## config.mk

```make
export PLATFORM = ihp-sg13g2
export DESIGN_NAME = arith_unit_flat
export DESIGN_NICKNAME = d
export VERILOG_FILES = /design/src/rtl/arith_unit_pkg.sv /design/src/rtl/arith_unit_if.sv /design/src/rtl/arith_unit_recip.sv /design/src/rtl/arith_unit.sv /design/src/flat_wrapper.sv
export SDC_FILE = /design/constraint.sdc
export NUM_CORES = 2
export LEC_CHECK = 0
export BUFFER_PORTS_ARGS = -buffer_cell sg13g2_buf_2
export CORE_ASPECT_RATIO = 1.1
export CORE_UTILIZATION = 50
export CTS_CLUSTER_SIZE = 7
export DETAILED_ROUTE_END_ITERATION = 10
export PLACE_DENSITY = 0.76
export SYNTH_ARGS = -nofsm -noshare
export SYNTH_HDL_FRONTEND = slang
export SYNTH_SLANG_ARGS = --single-unit
```

## constraint.sdc

```tcl
create_clock -name clk -period 7.54 [get_ports clk]
set_input_delay 1.131 -clock clk [delete_from_list [all_inputs] [get_ports clk]]
set_output_delay 1.131 -clock clk [all_outputs]
set_load 0.01 [all_outputs]
```

## src/rtl/arith_unit_pkg.sv

```systemverilog
// Shared constants and types for the sign-magnitude arithmetic unit.
package au_pkg;

    localparam int AU_W    = 24;
    localparam int AU_FRAC = 14;
    localparam int MAG_MAX = (1 << (AU_W - 1)) - 1;

    localparam logic [1:0] OP_ADD = 2'b00;
    localparam logic [1:0] OP_SUB = 2'b01;
    localparam logic [1:0] OP_MUL = 2'b10;
    localparam logic [1:0] OP_DIV = 2'b11;

    localparam logic [1:0] YSEL_S     = 2'b00;
    localparam logic [1:0] YSEL_IMM   = 2'b01;
    localparam logic [1:0] YSEL_RECIP = 2'b10;

    typedef enum logic [1:0] {IDLE, RECIP, MUL, FIN} state_e;

endpackage

```

## src/rtl/arith_unit_if.sv

```systemverilog
// Sequencer-facing request/response bundle of the arithmetic unit.
interface arith_unit_if #(
    parameter int W = 24
);
    logic         start;
    logic [W-1:0] R_in;
    logic [W-1:0] S_in;
    logic [W-1:0] Iimm_in;
    logic [1:0]   op_sel;
    logic [1:0]   mul_y_sel;
    logic [W-1:0] result;
    logic         done;
    logic         busy;

    modport master (
        output start, R_in, S_in, Iimm_in, op_sel, mul_y_sel,
        input  result, done, busy
    );

    modport slave (
        input  start, R_in, S_in, Iimm_in, op_sel, mul_y_sel,
        output result, done, busy
    );
endinterface

```

## src/rtl/arith_unit_recip.sv

```systemverilog
// Iterative restoring divider producing the sign-magnitude reciprocal 2^(2*FRAC)/|divisor|.
// AU_ROUND_EN rounds the last quotient bit from the final remainder.
module au_recip
    import au_pkg::*;
#(
    parameter int W    = AU_W,
    parameter int FRAC = AU_FRAC
) (
    input  logic         clk,
    input  logic         rst_n,
    input  logic         start,
    input  logic [W-1:0] divisor,
    output logic [W-1:0] quotient,
    output logic         run,
    output logic         rdy
);
    localparam int MW = W - 1;
    localparam int CW = $clog2(MW);
    // Dividend bits above the quotient window; all lower dividend bits are zero.
    localparam logic [W-1:0] REM_INIT = W'(1) << (2 * FRAC - MW);

    logic [MW-1:0] d_q, q_q, q_d;
    logic [W-1:0]  rem_q, rem_d, rem_sh;
    logic [CW-1:0] cnt_q;
    logic          sign_q, sat_q, run_q, ge;

    assign rdy      = run_q && (cnt_q == CW'(MW - 1));
    assign run      = run_q;
    assign quotient = {sign_q, sat_q ? {MW{1'b1}} : q_q};

    always_comb begin
        rem_sh = {rem_q[W-2:0], 1'b0};
        ge     = (rem_sh >= {1'b0, d_q});
        rem_d  = ge ? (rem_sh - {1'b0, d_q}) : rem_sh;
        q_d    = {q_q[MW-2:0], ge};
`ifdef AU_ROUND_EN
        if (rdy && ({rem_d[W-2:0], 1'b0} >= {1'b0, d_q}) && (q_d != {MW{1'b1}}))
            q_d = q_d + MW'(1);
`endif
    end

    always_ff @(posedge clk or negedge rst_n) begin
        if (!rst_n) begin
            d_q    <= '0;
            q_q    <= '0;
            rem_q  <= '0;
            cnt_q  <= '0;
            sign_q <= 1'b0;
            sat_q  <= 1'b0;
            run_q  <= 1'b0;
        end else if (start) begin
            d_q    <= divisor[W-2:0];
            sign_q <= divisor[W-1];
            // A divisor no larger than the initial remainder overflows the quotient (covers zero).
            sat_q  <= (divisor[W-2:0] <= REM_INIT[W-2:0]);
            rem_q  <= REM_INIT;
            q_q    <= '0;
            cnt_q  <= '0;
            run_q  <= 1'b1;
        end else if (run_q) begin
            rem_q <= rem_d;
            q_q   <= q_d;
            cnt_q <= cnt_q + CW'(1);
            if (rdy)
                run_q <= 1'b0;
        end
    end

endmodule

```

## src/rtl/arith_unit.sv

```systemverilog
// Sign-magnitude fixed-point ADD/SUB/MUL in one cycle, DIV via the iterative reciprocal.
// Define AU_ROUND_EN for round-half-up multiplication and a rounded reciprocal.
module arith_unit
    import au_pkg::*;
#(
    parameter int W    = AU_W,
    parameter int FRAC = AU_FRAC
) (
    input  logic        clk,
    input  logic        rst_n,
    arith_unit_if.slave bus
);
    localparam int MW = W - 1;
    localparam int PW = 2 * MW;
    localparam logic [MW-1:0] MAG_SAT = '1;

    state_e       state, state_d;
    logic         recip_start, recip_run, recip_rdy, use_recip, accept;
    logic [W-1:0] x_q, s_q, result_q, recip_q, y_sel;

    function automatic logic [W-1:0] sm_pack(input logic s, input logic [MW-1:0] m);
        return {s & (m != '0), m};
    endfunction

    function automatic logic [W-1:0] add_sm(input logic [W-1:0] x, input logic [W-1:0] y,
                                            input logic neg_y);
        logic          sx, sy, s;
        logic [MW-1:0] mx, my, m;
        logic [W-1:0]  sum;
        sx  = x[W-1];
        sy  = y[W-1] ^ neg_y;
        mx  = x[MW-1:0];
        my  = y[MW-1:0];
        sum = {1'b0, mx} + {1'b0, my};
        if (sx == sy) begin
            m = sum[W-1] ? MAG_SAT : sum[MW-1:0];
            s = sx;
        end else if (mx >= my) begin
            m = mx - my;
            s = sx;
        end else begin
            m = my - mx;
            s = sy;
        end
        return sm_pack(s, m);
    endfunction

    function automatic logic [W-1:0] mul_sm(input logic [W-1:0] x, input logic [W-1:0] y);
        logic [PW-1:0] prod, shifted;
        logic [MW-1:0] m;
        prod = PW'(x[MW-1:0]) * PW'(y[MW-1:0]);
`ifdef AU_ROUND_EN
        prod = prod + (PW'(1) << (FRAC - 1));
`endif
        shifted = prod >> FRAC;
        m = (|shifted[PW-1:MW]) ? MAG_SAT : shifted[MW-1:0];
        return sm_pack(x[W-1] ^ y[W-1], m);
    endfunction

    assign accept    = (state == IDLE) && bus.start;
    assign use_recip = (bus.op_sel == OP_DIV) ||
                       ((bus.op_sel == OP_MUL) && (bus.mul_y_sel == YSEL_RECIP));

    // ADD/SUB with the reciprocal select take the reciprocal left by the last divide.
    always_comb begin
        y_sel = bus.S_in;
        case (bus.mul_y_sel)
            YSEL_IMM:   y_sel = bus.Iimm_in;
            YSEL_RECIP: y_sel = recip_q;
            default:    y_sel = bus.S_in;
        endcase
    end

    always_ff @(posedge clk or negedge rst_n) begin
        if (!rst_n)
            state <= IDLE;
        else
            state <= state_d;
    end

    always_comb begin
        state_d = state;
        case (state)
            IDLE:    if (bus.start) state_d = use_recip ? RECIP : FIN;
            RECIP:   if (recip_rdy) state_d = MUL;
            MUL:     state_d = FIN;
            FIN:     state_d = IDLE;
            default: state_d = IDLE;
        endcase
    end

    always_comb begin
        bus.busy = (state == RECIP) || (state == MUL) || recip_run;
        bus.done = (state == FIN);
    end

    assign bus.result = result_q;

    always_ff @(posedge clk or negedge rst_n) begin
        if (!rst_n) begin
            x_q         <= '0;
            s_q         <= '0;
            result_q    <= '0;
            recip_start <= 1'b0;
        end else begin
            recip_start <= accept && use_recip;
            if (accept) begin
                x_q <= bus.R_in;
                s_q <= bus.S_in;
            end
            if (accept && !use_recip)
                result_q <= (bus.op_sel == OP_MUL) ? mul_sm(bus.R_in, y_sel)
                                                   : add_sm(bus.R_in, y_sel, bus.op_sel == OP_SUB);
            else if (state == MUL)
                result_q <= mul_sm(x_q, recip_q);
        end
    end

    au_recip #(.W(W), .FRAC(FRAC)) Mult_Inv (
        .clk      (clk),
        .rst_n    (rst_n),
        .start    (recip_start),
        .divisor  (s_q),
        .quotient (recip_q),
        .run      (recip_run),
        .rdy      (recip_rdy)
    );

endmodule

```

## src/flat_wrapper.sv

```systemverilog
// flat-port wrapper written by rule: the top's interface ports become plain ports
module arith_unit_flat import au_pkg::*;
#(
    parameter int W    = AU_W,
    parameter int FRAC = AU_FRAC
)
  (clk, rst_n, bus_start, bus_R_in, bus_S_in, bus_Iimm_in, bus_op_sel, bus_mul_y_sel, bus_result, bus_done, bus_busy);
  arith_unit_if #(.W(W)) bus_i ();
  input  logic clk;
  input  logic rst_n;
  input wire logic [$bits(bus_i.start)-1:0] bus_start;
  input wire logic [$bits(bus_i.R_in)-1:0] bus_R_in;
  input wire logic [$bits(bus_i.S_in)-1:0] bus_S_in;
  input wire logic [$bits(bus_i.Iimm_in)-1:0] bus_Iimm_in;
  input wire logic [$bits(bus_i.op_sel)-1:0] bus_op_sel;
  input wire logic [$bits(bus_i.mul_y_sel)-1:0] bus_mul_y_sel;
  output wire logic [$bits(bus_i.result)-1:0] bus_result;
  output wire logic [$bits(bus_i.done)-1:0] bus_done;
  output wire logic [$bits(bus_i.busy)-1:0] bus_busy;
  assign bus_i.start = bus_start;
  assign bus_i.R_in = bus_R_in;
  assign bus_i.S_in = bus_S_in;
  assign bus_i.Iimm_in = bus_Iimm_in;
  assign bus_i.op_sel = bus_op_sel;
  assign bus_i.mul_y_sel = bus_mul_y_sel;
  assign bus_result = bus_i.result;
  assign bus_done = bus_i.done;
  assign bus_busy = bus_i.busy;
  arith_unit #(.W(W), .FRAC(FRAC)) u_core (.clk(clk), .rst_n(rst_n), .bus(bus_i));
endmodule
```

==> Word-level counts from Yosys, hierarchy flattened <==
Cells that the tools add are included.
{ "totals": {"inputBits": 79, "wordCells": 86, "regBits": 152, "output_inout_bits": 26} }
{ "classes": {"n_mul": 2, "muxes": 28, "add_sub_neg": 5, "eq_ne": 12, "n_bitwise": 6, "n_lt_le_gt_ge": 3, "reduce_logical": 18} }
{ "ops": {"columns": ["operator", "n"], "rows": [
  ["$mux 23", 12],
  ["$mul 23x23->46", 2],
  ["$mux 24", 3],
  ["$reduce_bool 23->1", 3],
  ["$sub 23x23->23", 3],
  ["$pmux 24 s2", 1],
  ["$add 23x23->24", 1],
  ["$ge 24x23->1", 1],
  ["$ge 23x23->1", 1],
  ["$le 23x6->1 const B", 1],
  ["$reduce_or 9->1", 2],
  ["$eq 2x2->1 const B", 5],
  ["$mux 5", 2],
  ["$pmux 2 s4", 1],
  ["$eq 2x1->1 const B", 3],
  ["$mux 1", 6],
  ["$mux 2", 3],
  ["$add 5x1->5 const B", 1],
  ["$eq 5x5->1 const B", 1],
  ["$logic_and 1x1->1", 5],
  ["$ne 2x2->1 const B", 2],
  ["$reduce_bool 2->1", 2],
  ["$and 1x1->1", 3],
  ["$logic_or 1x1->1", 3],
  ["5 further kinds", 7]
]} }

==> Longest topological paths before layout <==
{ "logic_depth": {"word_depth": 10, "depth_mapped": 46, "ltp_nobuf": 28} }

==> Modules after synthesis <==
A second synthesis with hierarchy kept.
{ "unflattened": {"cells_unflattened": 11461, "hier_area_um2": 123704.2} }
{ "modules_own_cells": {"columns": ["module", "cells_each", "instances", "area_per_inst_um2", "seq_area_each_um2"], "rows": [
  ["arith_unit", 10843, 1, 114657.8, 3674.2],
  ["au_recip", 618, 1, 9046.4, 3772.1]
]} }

==> Worst setup path after synthesis <==
Ideal clock, no wire load.
{ "synth_path": {"path_type": "input to register", "start": "input bus_mul_y_sel[0]", "end": "register u_core.result_q[19] (netlist: u_core.bus.result[19])", "setup_slack_ns": 1.883, "stages": 41, "setup_time_ns": 0.126, "arrival_ns": 5.532, "required_ns": 7.414, "path_buffers": 13, "path_cell_list": "buf_8 > buf_16 > buf_16 > buf_16 > mux2_1 > buf_8 > buf_8 > nand2_2 > a221oi_1 > or3_1 > buf_2 > and3_2 > or3_1 > buf_1 > nand4_1 > a21o_1 > buf_2 > xnor2_1 > [... 5 more ...] > a22oi_1 > buf_2 > nand3b_1 > a21o_1 > a21o_1 > o21ai_1 > a221oi_1 > a21oi_2 > o21ai_1 > and4_1 > a221oi_1 > nor4_2 > nand3_1 > buf_8 > buf_16 > o21ai_1 > a21o_1 > nand3b_1"} }
{ "synth_via": {"elab_chain_cells": 8, "elab_cells_between_ends": 23, "cone_classes": "add/sub (3); mul (1); order compare (1); eq/ne (3); mux (8); bitwise (1); reduce/logical (6)"} }
{ "synth_lines": {"columns": ["item", "line_no", "text"], "rows": [
  ["start, declared", "flat_wrapper.sv:16", "input wire logic [$bits(bus_i.mul_y_sel)-1:0] bus_mul_y_sel;"],
  ["branches (longest 8 deep; another with $mul 23x23->46)", null, null],
  ["end signal, assigned", "arith_unit.sv:112", "result_q <= (bus.op_sel == OP_MUL) ? mul_sm(bus.R_in, y_sel)"],
  ["end signal, assigned", "arith_unit.sv:115", "result_q <= mul_sm(x_q, recip_q);"],
  ["end, declared", "arith_unit.sv:19", "logic [W-1:0] x_q, s_q, result_q, recip_q, y_sel;"]
]} }
Several ways; the timed one is not identified. The select of a mux whose other input is x is not followed.
A chain may end at the register's enable or synchronous reset.

==> Worst setup path in the final report <==
{ "layout_path": {"start": "input bus_mul_y_sel[1]", "end": "register u_core.result_q[1] (netlist: u_core.bus.result[1])"} }
Same word-level chain as after synthesis.

==> impl_results.rst <==
.. list-table::
   :header-rows: 1

   * - Metric
     - Value
   * - Floorplan die area
     - 306000 µm²
   * - Total iterations of the first detailed-routing run
     - 6
   * - Pins over their fanout limit
     - 1
   * - Final hold violations
     - 0
   * - Vias in the first global route
     - between 70000 and 80000
   * - Commonest cells after routing, fill and taps aside
     - sg13g2_nand2_1, sg13g2_o21ai_1, sg13g2_xnor2_1
   * - End of the worst hold path
     - u_core.Mult_Inv.d_q[4]
   * - Clock Tree Buf Depth
     - 3
   * - Detailed-route vias per instance
     - just under 8
   * - Most common library cell in the layout ignoring fill and taps
     - sg13g2_nand2_1
   * - Count of boundary I/O pins
     - 105
   * - Post-CTS repair timing setup buffer count
     - 0
   * - Data arrival at the endpoint of the critical path
     - 7.54 ns
   * - Filler cells
     - 17100
   * - Crit path setup slack, layout
     - ~0.19 ns
   * - Final standard cell area without fillers
     - 124000 µm²
   * - Metal3 demand-to-capacity share in global routing
     - a little under a quarter
   * - Per-cell routed wire length
     - roughly 34 µm
   * - Metal2 WL
     - between 150000 and 200000 µm
   * - Startpoint of the worst-slack reg-to-reg timing path
     - u_core.Mult_Inv.sat_q
   * - Final Slew Violations
     - 0
   * - FF-to-FF End
     - u_core.bus.result[1]
   * - Diodes inserted
     - 0
   * - Global-route wire length before repair
     - 578000 µm
   * - Final cycle utilization of the critical path
     - slightly below 100%
   * - Highest Clock Rate
     - 0.136 GHz
   * - Cell area after placement
     - about 120000 µm²
   * - HPWL after detailed placement
     - around 340000 µm
   * - Setup violators final
     - 0
   * - Hold Crit Depth
     - 2
   * - Path category of the worst min-delay check
     - flop to flop
   * - Worst-path clk slew
     - 0.02 ns
   * - # hold bufs at CTS
     - 0
   * - Cell row count
     - around 140
   * - Iter 0 DRT Violations
     - approximately 11000
   * - Global-route layer with the greatest usage
     - Metal2
   * - Relative slew slack
     - roughly three quarters
   * - Maximum number of pins on one net before global-route repair
     - 17
   * - CTS HTree Levels
     - 5
   * - DRT Wirelength
     - approximately 400000 µm
   * - Number of antenna violations at the first check in global routing
     - 0
   * - Y dimension of the die
     - just under 600 µm
   * - CP max-delay cell
     - sg13g2_o21ai_1
   * - Mean area per synthesized cell
     - approximately 11 µm²
   * - Metal3 Routed Length
     - ~160000 µm
   * - Worst endpoint required time
     - around 7.7 ns
   * - Beginning of the worst hold path
     - u_core.s_q[4]
   * - Seq cells post-synth
     - around 150
   * - Aggregate global routing overflow
     - 0
   * - Routing usage on Metal4
     - 4.95%
   * - Clock sink total
     - ~150
   * - Count of synthesis-stage warnings from yosys
     - 1
   * - Fraction of layout instances using a drive strength above 1
     - 2.29%
   * - Clock insertion delay at the later pin of the skew report
     - 0.32 ns
   * - Synthesized instance count
     - roughly 13000
   * - Horizontal die dimension
     - between 500 and 600 µm
   * - Delay contributed by the slowest stage of the critical path
     - roughly 0.34 ns
   * - Start-to-end type of the worst setup path
     - input port to flop
   * - Gates resized, CTS repair
     - 0
   * - Critical path startpoint category
     - input port
   * - Vias
     - approximately 90000
   * - Largest fanout on the critical path
     - 8
   * - Gp weighted congestion
     - around 0.81
   * - Final Critical Period
     - between 7 and 8 ns
   * - Number of nets produced by synthesis
     - approximately 13000
   * - Measured slew at the worst slew-check pin
     - between 0.6 and 0.7 ns
   * - Final-stage net count
     - roughly 12000
   * - Starting Density
     - 50.3%
   * - TritonCTS clock tree
     - done
   * - Number of buffers inserted during clock tree synthesis
     - a little under 50
   * - Number of buffers and inverters on the critical path
     - 4
   * - Setup TNS Final
     - 0 ns
   * - Unique masters post-synth
     - 41
   * - Remaining antenna violation count after routing
     - 0
   * - Family of cells with the greatest summed delay on the critical path
     - compound AO/OA/AOI/OAI gates
   * - Root buffer cell
     - sg13g2_buf_16
   * - Metal4 wire length
     - around 76000 µm
   * - Netlist Area Pre-Place
     - 134000 µm²
   * - Sequential fraction of the synthesis area
     - 5.54%
   * - Tapcells inserted
     - 0
   * - Outcome
     - complete, but fails checks
   * - Core region area
     - between 200000 and 300000 µm²
   * - Kind of capture point of the worst setup path
     - flop
   * - Tightest hold margin
     - a little over 0.3 ns
   * - Total of buffers placed on input and output ports
     - 104
   * - Violations in the final reports
     - max-fanout violations
   * - Number of max-capacitance violations reported
     - 0
   * - Overall Global Routing Usage
     - 16.0%
   * - Clock skew after layout
     - between 0.02 and 0.025 ns
   * - Number of design rule violations left after detail routing
     - 0
   * - RSZ-0062 raised after global routing
     - false
   * - GRT Metal2 Usage
     - between 30% and 40%
   * - Worst Reg2Reg Path Length in Cells
     - 32
   * - Layout-stage area growth over the synthesis result
     - -7.74%
   * - Worst R2R Setup Slack
     - 0.72 ns
   * - Most frequently used flop master after synthesis
     - sg13g2_dfrbpq_1
   * - Pre-CTS setup slack
     - approximately 0.25 ns
[cell type report]
type | instances | area, µm² | share of cell area [%]
timing repair buffer | 1087 | 8180 | 6.60
multi-input combinational | 10200 | 105000 | 84.4
sequential | 152 | 7450 | 6.01
clock buffer | 49 | 2220 | 1.79
inverter | 256 | 1400 | 1.13
clock inverter | 8 | 43.5 | 0.0351
[synthesized netlist by cell type (62+ instances only)]
master | n | area (µm²)
sg13g2_nand2b_1 | 275 | 2490
sg13g2_xnor2_1 | 1122 | 16300
sg13g2_nor2b_1 | 157 | 1420
sg13g2_and3_1 | 124 | 1570
sg13g2_o21ai_1 | 1200 | 10900
sg13g2_nand4_1 | 225 | 2450
sg13g2_and2_1 | 465 | 4220
sg13g2_xor2_1 | 431 | 6260
sg13g2_dfrbpq_1 | 152 | 7450
sg13g2_nor2_1 | 855 | 6210
sg13g2_nor4_1 | 62 | 675
sg13g2_buf_8 | 135 | 3180
sg13g2_or3_1 | 191 | 2430
sg13g2_buf_4 | 248 | 3600
sg13g2_nand3_1 | 638 | 5790
sg13g2_a21o_1 | 388 | 4930
sg13g2_nor3_1 | 203 | 1840
sg13g2_mux2_1 | 132 | 2400
sg13g2_buf_2 | 449 | 4070
sg13g2_inv_1 | 254 | 1380
sg13g2_nand2_1 | 1501 | 10900
sg13g2_a21oi_1 | 904 | 8200
sg13g2_buf_1 | 1246 | 9040
sg13g2_a221oi_1 | 369 | 5360
sg13g2_or2_1 | 203 | 1840
sg13g2_a22oi_1 | 517 | 5610
[worst register-to-register path, delay by kind of cell (launching register included)]
family                    cells  stage delay [ns]
AOI/OAI and AO/OA            14             2.36
DFF                           1             0.29
xor gates and xnor gates      3             0.77
buffers and inverters         4             0.94
and+or+nand+nor              11             2.33
[registers in the layout (all words and copies together), names as in the netlist]
name                    flops
u_core.Mult_Inv.cnt_q       5
u_core.Mult_Inv.d_q        23
u_core.Mult_Inv.q_q        23
u_core.Mult_Inv.rem_q      23
u_core.Mult_Inv.run         1
u_core.Mult_Inv.sat_q       1
u_core.Mult_Inv.sign_q      1
u_core.bus.result          24
u_core.recip_start          1
u_core.s_q                 24
u_core.state                2
u_core.x_q                 24
[per-layer routing]
layer   share of wire (%)  up-vias
Metal4                 19      951
Metal3                 40     7833
Metal1                  -    40900
Metal5                2.3        -
Metal2                 39    40400
[worst max-delay path by stage]
stage	cells after the start	to	start
floorplan	41	u_core.bus.result[19]	bus_mul_y_sel[0]
global placement	34	u_core.bus.result[1]	bus_mul_y_sel[1]
detailed placement	32	u_core.bus.result[1]	bus_mul_y_sel[0]
CTS	33	u_core.bus.result[1]	bus_mul_y_sel[0]
global route	33	u_core.bus.result[1]	bus_mul_y_sel[0]
finish	32	u_core.bus.result[1]	bus_mul_y_sel[1]
[stage by stage]
stage	util, %	cells
floorplan	-	12700
global placement	45.6	11700
detailed placement	45.6	11700
CTS	46.4	11700
global route	46.4	11700
finish	46.4	11700
[cell families after synthesis]
family,after synthesis,synth area share [%]
flip-flops,152,5.54
AO/OA/AOI/OAI,3396,26.2
AND/OR/NAND/NOR,5088,33.1
buffers and inverters,2355,16.6
multiplexers,133,1.80
XOR/XNOR,1553,16.8
Power is not shown: default switching activity piles up to over one toggle a cycle in this logic, so the estimate is an artifact.
